===== config.mk =====
export PLATFORM = ihp-sg13g2
export DESIGN_NAME = data_mem_ctrl_flat
export DESIGN_NICKNAME = d
export VERILOG_FILES = /design/src/rtl/data_mem_ctrl_if.sv /design/src/rtl/data_mem_ctrl.sv /design/src/flat_wrapper.sv
export SDC_FILE = /design/constraint.sdc
export NUM_CORES = 2
export LEC_CHECK = 0
export BUFFER_PORTS_ARGS = -buffer_cell sg13g2_buf_4
export CORE_ASPECT_RATIO = 1.5
export CORE_MARGIN = 20
export CORE_UTILIZATION = 40
export DETAILED_ROUTE_END_ITERATION = 12
export GPL_ROUTABILITY_DRIVEN = 0
export GPL_TIMING_DRIVEN = 0
export SYNTH_ARGS = -nofsm -noshare
export SYNTH_HDL_FRONTEND = slang
export SYNTH_SLANG_ARGS = --single-unit

===== constraint.sdc =====
create_clock -name clk -period 2.3 [get_ports clk]
set_clock_uncertainty 0.1 [all_clocks]
set_input_delay 0.115 -clock clk [delete_from_list [all_inputs] [get_ports clk]]
set_output_delay 0.115 -clock clk [all_outputs]
set_load 0.02 [all_outputs]

===== src/rtl/data_mem_ctrl_if.sv =====
// Request/response handshake bundle between the load/store unit and the data memory.
// Master drives requests and rsp_ready; slave returns req_ready and the registered response.
interface data_mem_ctrl_if #(
   parameter int ADDR_BITS = 8
);
   logic                 req_valid;
   logic                 req_ready;
   logic [3:0]           req_op;
   logic [ADDR_BITS-1:0] req_addr;
   logic [31:0]          req_wdata;
   logic                 rsp_valid;
   logic                 rsp_ready;
   logic [31:0]          rsp_rdata;
   logic                 rsp_err;

   modport master (
      output req_valid, req_op, req_addr, req_wdata, rsp_ready,
      input  req_ready, rsp_valid, rsp_rdata, rsp_err
   );

   modport slave (
      input  req_valid, req_op, req_addr, req_wdata, rsp_ready,
      output req_ready, rsp_valid, rsp_rdata, rsp_err
   );
endinterface


===== src/rtl/data_mem_ctrl.sv =====
// Big-endian byte-serial data memory: N+1 cycles per access (1 for NOP/error), one access in flight.
// req_ready only in IDLE; the response is held until rsp_ready.
module data_mem_ctrl #(
   parameter int ADDR_BITS   = 8,
   parameter int DEPTH       = 256,
   parameter int ALIGN_CHECK = 1
) (
   input  logic            clk,
   input  logic            rst,
   data_mem_ctrl_if.slave  bus,
   output logic            busy
);
   typedef enum logic [1:0] {IDLE, XFER, RESP} state_t;

   state_t               state_q, state_d;
   logic [3:0]           op_q;
   logic [ADDR_BITS-1:0] addr_q;
   logic [31:0]          wdata_q;
   logic [1:0]           last_q, cnt_q;
   logic [31:0]          acc_q, rdata_q;
   logic                 err_q;
   logic [7:0]           mem [DEPTH];

   // Request decode: last = N-1
   logic                 op_legal, op_nop, out_of_range, misaligned, req_err;
   logic [1:0]           last;
   logic [ADDR_BITS:0]   end_addr;

   always_comb begin
      op_legal = 1'b1;
      op_nop   = 1'b0;
      last     = 2'd0;
      case (bus.req_op)
         4'h0: op_nop = 1'b1;
         4'h1, 4'h4: last = 2'd3;
         4'h2, 4'h5, 4'h7: last = 2'd1;
         4'h3, 4'h6, 4'h8: last = 2'd0;
         default: op_legal = 1'b0;
      endcase
      end_addr     = {1'b0, bus.req_addr} + (ADDR_BITS+1)'(last);
      out_of_range = end_addr >= (ADDR_BITS+1)'(DEPTH);
      misaligned   = (ALIGN_CHECK != 0) &&
                     (((last == 2'd1) && bus.req_addr[0]) ||
                      ((last == 2'd3) && (bus.req_addr[1:0] != 2'b00)));
      req_err      = !op_legal || (!op_nop && (out_of_range || misaligned));
   end

   // Datapath for the byte being transferred this cycle
   logic                 is_load_q;
   logic [ADDR_BITS-1:0] idx;
   logic [1:0]           lane;
   logic [7:0]           rbyte, wbyte;
   logic [31:0]          acc_nx, ext;

   always_comb begin
      is_load_q = op_q[2] | op_q[3];
      idx       = addr_q + ADDR_BITS'(cnt_q);
      rbyte     = mem[idx];
      lane      = last_q - cnt_q;
      case (lane)
         2'd0:    wbyte = wdata_q[7:0];
         2'd1:    wbyte = wdata_q[15:8];
         2'd2:    wbyte = wdata_q[23:16];
         default: wbyte = wdata_q[31:24];
      endcase
      acc_nx = {acc_q[23:0], rbyte};
      case (op_q)
         4'h5:    ext = {{16{acc_nx[15]}}, acc_nx[15:0]};
         4'h7:    ext = {16'h0, acc_nx[15:0]};
         4'h6:    ext = {{24{acc_nx[7]}}, acc_nx[7:0]};
         4'h8:    ext = {24'h0, acc_nx[7:0]};
         default: ext = acc_nx;
      endcase
   end

   always_comb begin
      state_d       = state_q;
      bus.req_ready = (state_q == IDLE);
      bus.rsp_valid = (state_q == RESP);
      bus.rsp_rdata = rdata_q;
      bus.rsp_err   = err_q;
      busy          = (state_q != IDLE);
      case (state_q)
         IDLE: if (bus.req_valid) state_d = (req_err || op_nop) ? RESP : XFER;
         XFER: if (cnt_q == last_q) state_d = RESP;
         RESP: if (bus.rsp_ready) state_d = IDLE;
         default: state_d = IDLE;
      endcase
   end

   always_ff @(posedge clk or negedge rst) begin
      if (!rst) begin
         state_q <= IDLE;
         op_q    <= 4'h0;
         addr_q  <= '0;
         wdata_q <= 32'h0;
         last_q  <= 2'd0;
         cnt_q   <= 2'd0;
         acc_q   <= 32'h0;
         rdata_q <= 32'h0;
         err_q   <= 1'b0;
      end else begin
         state_q <= state_d;
         case (state_q)
            IDLE: if (bus.req_valid) begin
               op_q    <= bus.req_op;
               addr_q  <= bus.req_addr;
               wdata_q <= bus.req_wdata;
               last_q  <= last;
               cnt_q   <= 2'd0;
               acc_q   <= 32'h0;
               rdata_q <= 32'h0;
               err_q   <= req_err;
            end
            XFER: begin
               acc_q <= acc_nx;
               if (cnt_q == last_q) begin
                  if (is_load_q) rdata_q <= ext;
               end else begin
                  cnt_q <= cnt_q + 2'd1;
               end
            end
            default: ;
         endcase
      end
   end

   // Byte 3 carries the legacy boot value
   always_ff @(posedge clk or negedge rst) begin
      if (!rst) begin
         for (int i = 0; i < DEPTH; i++) mem[i] <= (i == 3) ? 8'h04 : 8'h00;
      end else if (state_q == XFER && !is_load_q) begin
         mem[idx] <= wbyte;
      end
   end
endmodule


===== src/flat_wrapper.sv =====
// flat-port wrapper written by rule: the top's interface ports become plain ports
module data_mem_ctrl_flat 
#(
   parameter int ADDR_BITS   = 8,
   parameter int DEPTH       = 256,
   parameter int ALIGN_CHECK = 1
)
  (clk, rst, busy, bus_req_valid, bus_req_op, bus_req_addr, bus_req_wdata, bus_rsp_ready, bus_req_ready, bus_rsp_valid, bus_rsp_rdata, bus_rsp_err);
  data_mem_ctrl_if #(.ADDR_BITS(ADDR_BITS)) bus_i ();
  input  logic clk;
  input  logic rst;
  output logic busy;
  input wire logic [$bits(bus_i.req_valid)-1:0] bus_req_valid;
  input wire logic [$bits(bus_i.req_op)-1:0] bus_req_op;
  input wire logic [$bits(bus_i.req_addr)-1:0] bus_req_addr;
  input wire logic [$bits(bus_i.req_wdata)-1:0] bus_req_wdata;
  input wire logic [$bits(bus_i.rsp_ready)-1:0] bus_rsp_ready;
  output wire logic [$bits(bus_i.req_ready)-1:0] bus_req_ready;
  output wire logic [$bits(bus_i.rsp_valid)-1:0] bus_rsp_valid;
  output wire logic [$bits(bus_i.rsp_rdata)-1:0] bus_rsp_rdata;
  output wire logic [$bits(bus_i.rsp_err)-1:0] bus_rsp_err;
  assign bus_i.req_valid = bus_req_valid;
  assign bus_i.req_op = bus_req_op;
  assign bus_i.req_addr = bus_req_addr;
  assign bus_i.req_wdata = bus_req_wdata;
  assign bus_i.rsp_ready = bus_rsp_ready;
  assign bus_req_ready = bus_i.req_ready;
  assign bus_rsp_valid = bus_i.rsp_valid;
  assign bus_rsp_rdata = bus_i.rsp_rdata;
  assign bus_rsp_err = bus_i.rsp_err;
  data_mem_ctrl #(.ADDR_BITS(ADDR_BITS), .DEPTH(DEPTH), .ALIGN_CHECK(ALIGN_CHECK)) u_core (.clk(clk), .rst(rst), .bus(bus_i), .busy(busy));
endmodule

; ---- Word level (Yosys, flattened, before mapping)
; Index checks and enable logic that the tools add are counted.
[classes]
n_addsub = 4
multipliers = 0
n_div = 0
n_lt_le_gt_ge = 3
eq_ne = 24
shifts = 0
n_mux = 24
bitwise = 2
n_reduce_logical = 26
[ops]
columns = cell, count
row1 = $bwmux 2048, 1
row2 = $pmux 32 s4, 1
row3 = $mux 32, 3
row4 = $bmux 8 s8, 1
row5 = $demux 8 s8, 1
row6 = $pmux 32 s2, 1
row7 = $pmux 24 s2, 1
row8 = $eq 4x3->1 const B, 7
row9 = $mux 8, 3
row10 = $pmux 8 s3, 1
row11 = $ge 9x9->1 const B, 2
row12 = $mux 2, 6
row13 = $add 8x2->9, 1
row14 = $lt 9x1->1 const B, 1
row15 = $not 8->9, 1
row16 = $reduce_or 9->1, 1
row17 = $add 8x2->8, 1
row18 = $eq 4x2->1 const B, 2
row19 = $eq 4x4->1 const B, 2
row20 = $pmux 2 s2, 2
row21 = $eq 2x1->1 const B, 3
row22 = $eq 2x2->1 const B, 3
row23 = $ne 2x2->1 const B, 3
row24 = $pmux 2 s3, 1
row25 = other kinds (18), 34
[totals]
reg_bits = 2155
latch_bits = 0
ramBits = 0
mem_bits_ro = 0
in_bits = 48
out_inout_bits = 36
elab_cells = 348
n_memories = 0

; ---- Depth between registers and ports, before layout
[depth]
depth_word = 13
depth_mapped = 18
mapped_depth_nobuf = 10

; ---- Worst setup path after synthesis
; Ideal clock, no wire load.
[synth_path]
kind = register to register
startpoint = reg u_core.cnt_q[0]
endpoint = reg u_core.rdata_q[22], in the netlist u_core.bus.rsp_rdata[22]
setup_ns = 0.126
arrival_time_ns = 1.794
slack_ns = 0.280
stages_incl_launch_ff = 18
path_buffers = 7
period_less_slack_ns = 2.020
path_cell_list = dfrbpq_1 -> buf_16 -> and3_1 -> buf_4 -> o21ai_1 -> buf_4 -> xnor2_1 -> and2_1 -> buf_8 -> buf_16 -> a22oi_1 -> a21oi_1 -> nor4_1 -> and4_1 -> a21o_2 -> buf_16 -> buf_16 -> o21ai_1
[synth_via]
elab_chain_cells = 9
elab_cells_between_ends = 12
cone_classes = add/sub (1) / eq/ne (2) / mux (7) / bitwise (1) / reduce/logical (1)
[synth_lines]
columns = item, line
row1 = from (decl), data_mem_ctrl.sv:19  ; logic [1:0] last_q, cnt_q;
row2 = from (signal assigned), data_mem_ctrl.sv:120  ; cnt_q <= cnt_q + 2'd1;
row3 = $add 8x2->8, data_mem_ctrl.sv:57  ; idx = addr_q + ADDR_BITS'(cnt_q);
row4 = $not 8->9 (not written as such), data_mem_ctrl.sv:58  ; rbyte = mem[idx];
row5 = $bmux 8 s8, data_mem_ctrl.sv:58
row6 = $mux 8 (not written as such) (2 in series), data_mem_ctrl.sv:58
row7 = $pmux 32 s4, data_mem_ctrl.sv:67  ; case (op_q)
row8 = $mux 32, data_mem_ctrl.sv:118  ; if (is_load_q) rdata_q <= ext;
row9 = $mux 32, data_mem_ctrl.sv:117  ; if (cnt_q == last_q) begin
row10 = $pmux 32 s2, data_mem_ctrl.sv:104  ; case (state_q)
row11 = to (signal assigned), data_mem_ctrl.sv:118
row12 = to (decl), data_mem_ctrl.sv:20  ; logic [31:0] acc_q, rdata_q;
; Several ways; a longest one is shown, not always the timed one. The select of a mux whose other input is x is not followed.
; A chain may end at the register's enable or synchronous reset.

; ---- Worst setup path after layout
[layout_path]
startpoint = reg u_core.addr_q[1]
endpoint = reg u_core.rdata_q[4], in the netlist u_core.bus.rsp_rdata[4]
[layout_via]
elab_chain_cells = 9
[layout_lines]
columns = item, line
row1 = from (decl), data_mem_ctrl.sv:17  ; logic [ADDR_BITS-1:0] addr_q;
row2 = from (signal assigned), data_mem_ctrl.sv:107  ; addr_q <= bus.req_addr;
row3 = $add 8x2->8, data_mem_ctrl.sv:57
row4 = $not 8->9 (not written as such), data_mem_ctrl.sv:58
row5 = $bmux 8 s8, data_mem_ctrl.sv:58
row6 = $mux 8 (not written as such) (2 in series), data_mem_ctrl.sv:58
row7 = $pmux 32 s4, data_mem_ctrl.sv:67
row8 = $mux 32, data_mem_ctrl.sv:118
row9 = $mux 32, data_mem_ctrl.sv:117
row10 = $pmux 32 s2, data_mem_ctrl.sv:104
; Every way passes these cells. The select of a mux whose other input is x is not followed.

==> impl_metrics.toml <==
[global_routing]
antenna_found_initial = 61
grt_overflow_total = 0
metal3_usage_pct = 27.4
grt_pass1_wl_um = 1180000
grt_max_degree = 9
grtUsagemetal2_pct = 41.4
top_usage_layer = "Metal2"
metal4_usage_pct = 20.2
track_usage_pct = 21.7
grt_pass1_vias = 94600

[clock_network]
cts.root.buffer_cell = "buf_16"
clock_latency_ps = 480
clock_sinks = 2155
clock_path_buffers = 4
h-tree-depth = 6
clkTransAtPathRegs_ps = 30
tritoncts = "done"
numCtsBuffers = 343

[power_and_ir_drop]
p_total_mw = 188
vdd_drop_max_v = 0.0365
p_leak_nw = 17400
power.density_mw_per_mm2 = 810

[floorplanning]
die_h_um = 890
tap_cells = 0
dieWidth_um = 607
num_io_pins = 84
die_area_mm2 = 0.540
rows = 224
start_util_pct = 40.2
core_area_mm2 = 0.480

[sta]
setup_slack_ps = -2140
fmax_mhz = 225
slew_headroom_pct = 51.5
worst_pin_slew_ps = 1220
timing.setup.tns_ps = -1562750
drv_slew = 0
fin_crit_ps = 4440
rsz0062_at_grt = "true"
hold_violations = 0
fin_hold_ws_ps = 180
fin_crit_sh_pct = 193
drv_fanout = 23
setup_viol = 2086

[worst_setup_path]
arrival_ps = 4680
r2r-start = "u_core.addr_q[1]$_DFFE_PN0P_"
start_kind = "flip-flop"
rrSetupSlack_ps = -2140
cp-end-kind = "flip-flop"
critPathLaunch = "u_core.addr_q[1]$_DFFE_PN0P_"
r2r-end = "u_core.bus.rsp_rdata[4]$_DFFE_PN0P_"
crit_type = "reg2reg"
crit_slowest_cell = "o21ai_1"
crit_chain = "buf_8 -> xnor2_1 -> buf_2 -> buf_16 -> buf_16 -> buf_8 -> buf_4 -> buf_8 -> nand2_1 -> a21oi_1 -> a221oi_1 -> o21ai_1 -> o21ai_1 -> nand4_1 -> nor4_2 -> a21o_2 -> o21ai_1"
slowest_delay_ps = 920
path_max_fanout = 8
rr_worst_depth = 17
required_ps = 2540

[routing]
vias = 115000
drtAntennaViolNets = 0
route.detailed.drc = 0
routed_wl_um = 961000
wl_per_cell_um = 75.2
dr.pass1.iters = 13
viasPerCell = 8.98
dr.first_iter.drc_count = 21700

[yosys]
synthesis.nets = 10800
netlist_instances = 10700
yosysTopAreaCell = "dfrbpq_1"
ys.flop_type = "dfrbpq_1"
synth_seq_cells = 2155
synth_area_leaders = "dfrbpq_1 (55%), mux2_1 (6.5%), nand2_1 (6.2%)"
synth_top_area_share_pct = 54.8
yosysMostFrequentCell = "dfrbpq_1"
synthXorXnorAreaFrac_pct = 0.0753
avgSynthCellArea_um2 = 18.0
ys_types = 39
netlist_area_mm2 = 0.193
synth_commonest_cells = "dfrbpq_1 (2155), nand2_1 (1655), a21oi_1 (1289), o21ai_1 (1282), nor2_1 (1238)"
synthMuxAreaShare_pct = 6.54
synthSimpleGateAreaFrac_pct = 12.1
ys.warnings.count = 1
synth_comb_area_leader = "compound AO/OA/AOI/OAI gates"
synth_compound_area_share_pct = 17.0
yosysSeqAreaShare_pct = 54.8

[final_layout]
post_route_cells_drive_above_1_share_pct = 15.7
fin_nets = 12700
ff_latch_area_mm2 = 0.106
multiInputGateArea_mm2 = 0.0691
postLayoutCellArea_mm2 = 0.232
nFillCells = 26300
area_delta_synth_final_pct = 20.3

[placement]
port_buffers = 78
dp_hpwl_um = 754000
preCtsSetupSlack_ps = -4410
place_area_mm2 = 0.203

[min_path]
hold_start = "u_core.mem[1970]$_DFFE_PN0P_"
worst_hold_path.endpoint = "u_core.mem[1970]$_DFFE_PN0P_"
min_path_cells = 2
min_path_type = "reg2reg"

[job]
cap_violations = 0

[run_status]
violations = "fanout limit, setup timing"
status = "complete, but fails checks"
==> per-layer routing <==
| metal | vias to the layer above | share of wire, % | routed length [um] |
|---|---|---|---|
| Metal5 | - | 3.9 | 37800 |
| Metal4 | 3899 | 29 | 279000 |
| Metal3 | 13300 | 34 | 322000 |
| Metal2 | 55000 | 34 | 322000 |
| Metal1 | 42600 | - | - |
==> cell families after synthesis <==
| kind of cell | count (synthesis) |
|---|---|
| AO/OA/AOI/OAI | 3358 |
| XOR/XNOR | 10 |
| buffers and inverters | 1389 |
| flip-flops | 2155 |
| multiplexers | 694 |
| AND/OR/NAND/NOR | 3108 |
==> worst max-delay path: cells and delay by family (launching register included) <==
family                 cells  cell delay [ps]
AO/OA/AOI/OAI              6             1610
AND/OR/NAND/NOR            3             1330
buffers and inverters      7              920
flip-flops                 1              180
XOR/XNOR                   1              110
==> how the worst max path moves through the flow <==
stage,end,cells after the start
detailed placement,u_core.mem[471]$_DFFE_PN0P_,22
CTS,u_core.bus.rsp_rdata[4]$_DFFE_PN0P_,18
finish,u_core.bus.rsp_rdata[4]$_DFFE_PN0P_,17
global route,u_core.bus.rsp_rdata[4]$_DFFE_PN0P_,17
floorplan,u_core.bus.rsp_rdata[22]$_DFFE_PN0P_,17
global placement,u_core.mem[1826]$_DFFE_PN0P_,1
==> registers in the layout (all words and copies together) (netlist names) <==
register / flops
u_core.state_q: 2
u_core.acc_q: 24
u_core.addr_q: 8
u_core.bus.rsp_err: 1
u_core.bus.rsp_rdata: 32
u_core.mem: 2048
u_core.cnt_q: 2
u_core.op_q: 4
u_core.last_q: 2
u_core.wdata_q: 32
==> area by class of cell <==
type / instances / area share, %
sequential: 2155 / 45.5
multi-input combinational: 7170 / 29.8
buffer: 1252 / 8.55
timing repair buffer: 1564 / 7.88
clock buffer: 394 / 7.71
inverter: 132 / 0.311
antenna: 108 / 0.253
==> through the flow <==
| stage | utilization (%) | std cells |
|---|---|---|
| 2_1_floorplan | - | 10700 |
| 3_3_place_gp | 40.4 | 10800 |
| 3_5_place_dp | 42.3 | 12000 |
| 6_report | 48.4 | 12800 |
| 4_1_cts | 47.1 | 12600 |
| 5_1_grt | 48.3 | 12700 |
==> timing repair <==
item | CTS | global route
setup buffers | 70 | 91
pin swaps | 47 | 106
resized for setup | 539 | 608
hold buffers | 78 | 20
setup endpoints to repair | 2088 | 2088
hold endpoints to repair | 58 | 20
==> power by group <==
group          switching [mW]  internal [mW]  total (mW)
Clock                    12.9           24.9        37.8
Combinational            73.1           22.4        95.5
Sequential              0.863           53.7        54.5
Total                    86.8            101         188
==> cell usage in the layout, fill, tap and decap left out, types with 12 or more instances in the layout <==
master | Yosys | final
nor3_1 | 24 | 22
buf_16 | 34 | 556
a21oi_2 | 4 | 16
dlygate4sd3_1 | 0 | 98
buf_1 | 272 | 1211
and4_1 | 14 | 12
nor4_1 | 26 | 23
nand2_1 | 1655 | 1629
buf_2 | 266 | 370
buf_8 | 193 | 316
mux2_1 | 693 | 689
nor2_1 | 1238 | 1232
inv_1 | 131 | 131
a221oi_1 | 173 | 173
dfrbpq_1 | 2155 | 2152
buf_4 | 491 | 658
o21ai_1 | 1282 | 1282
nand4_1 | 19 | 19
nand2b_1 | 23 | 23
a22oi_1 | 482 | 482
antennanp | 0 | 108
or4_1 | 19 | 19
nor2_2 | 6 | 12
nand3_1 | 19 | 19
a21oi_1 | 1289 | 1277
nand2_2 | 6 | 32
and2_1 | 31 | 30
a21o_1 | 127 | 125
(Power assumes the default switching activity.)
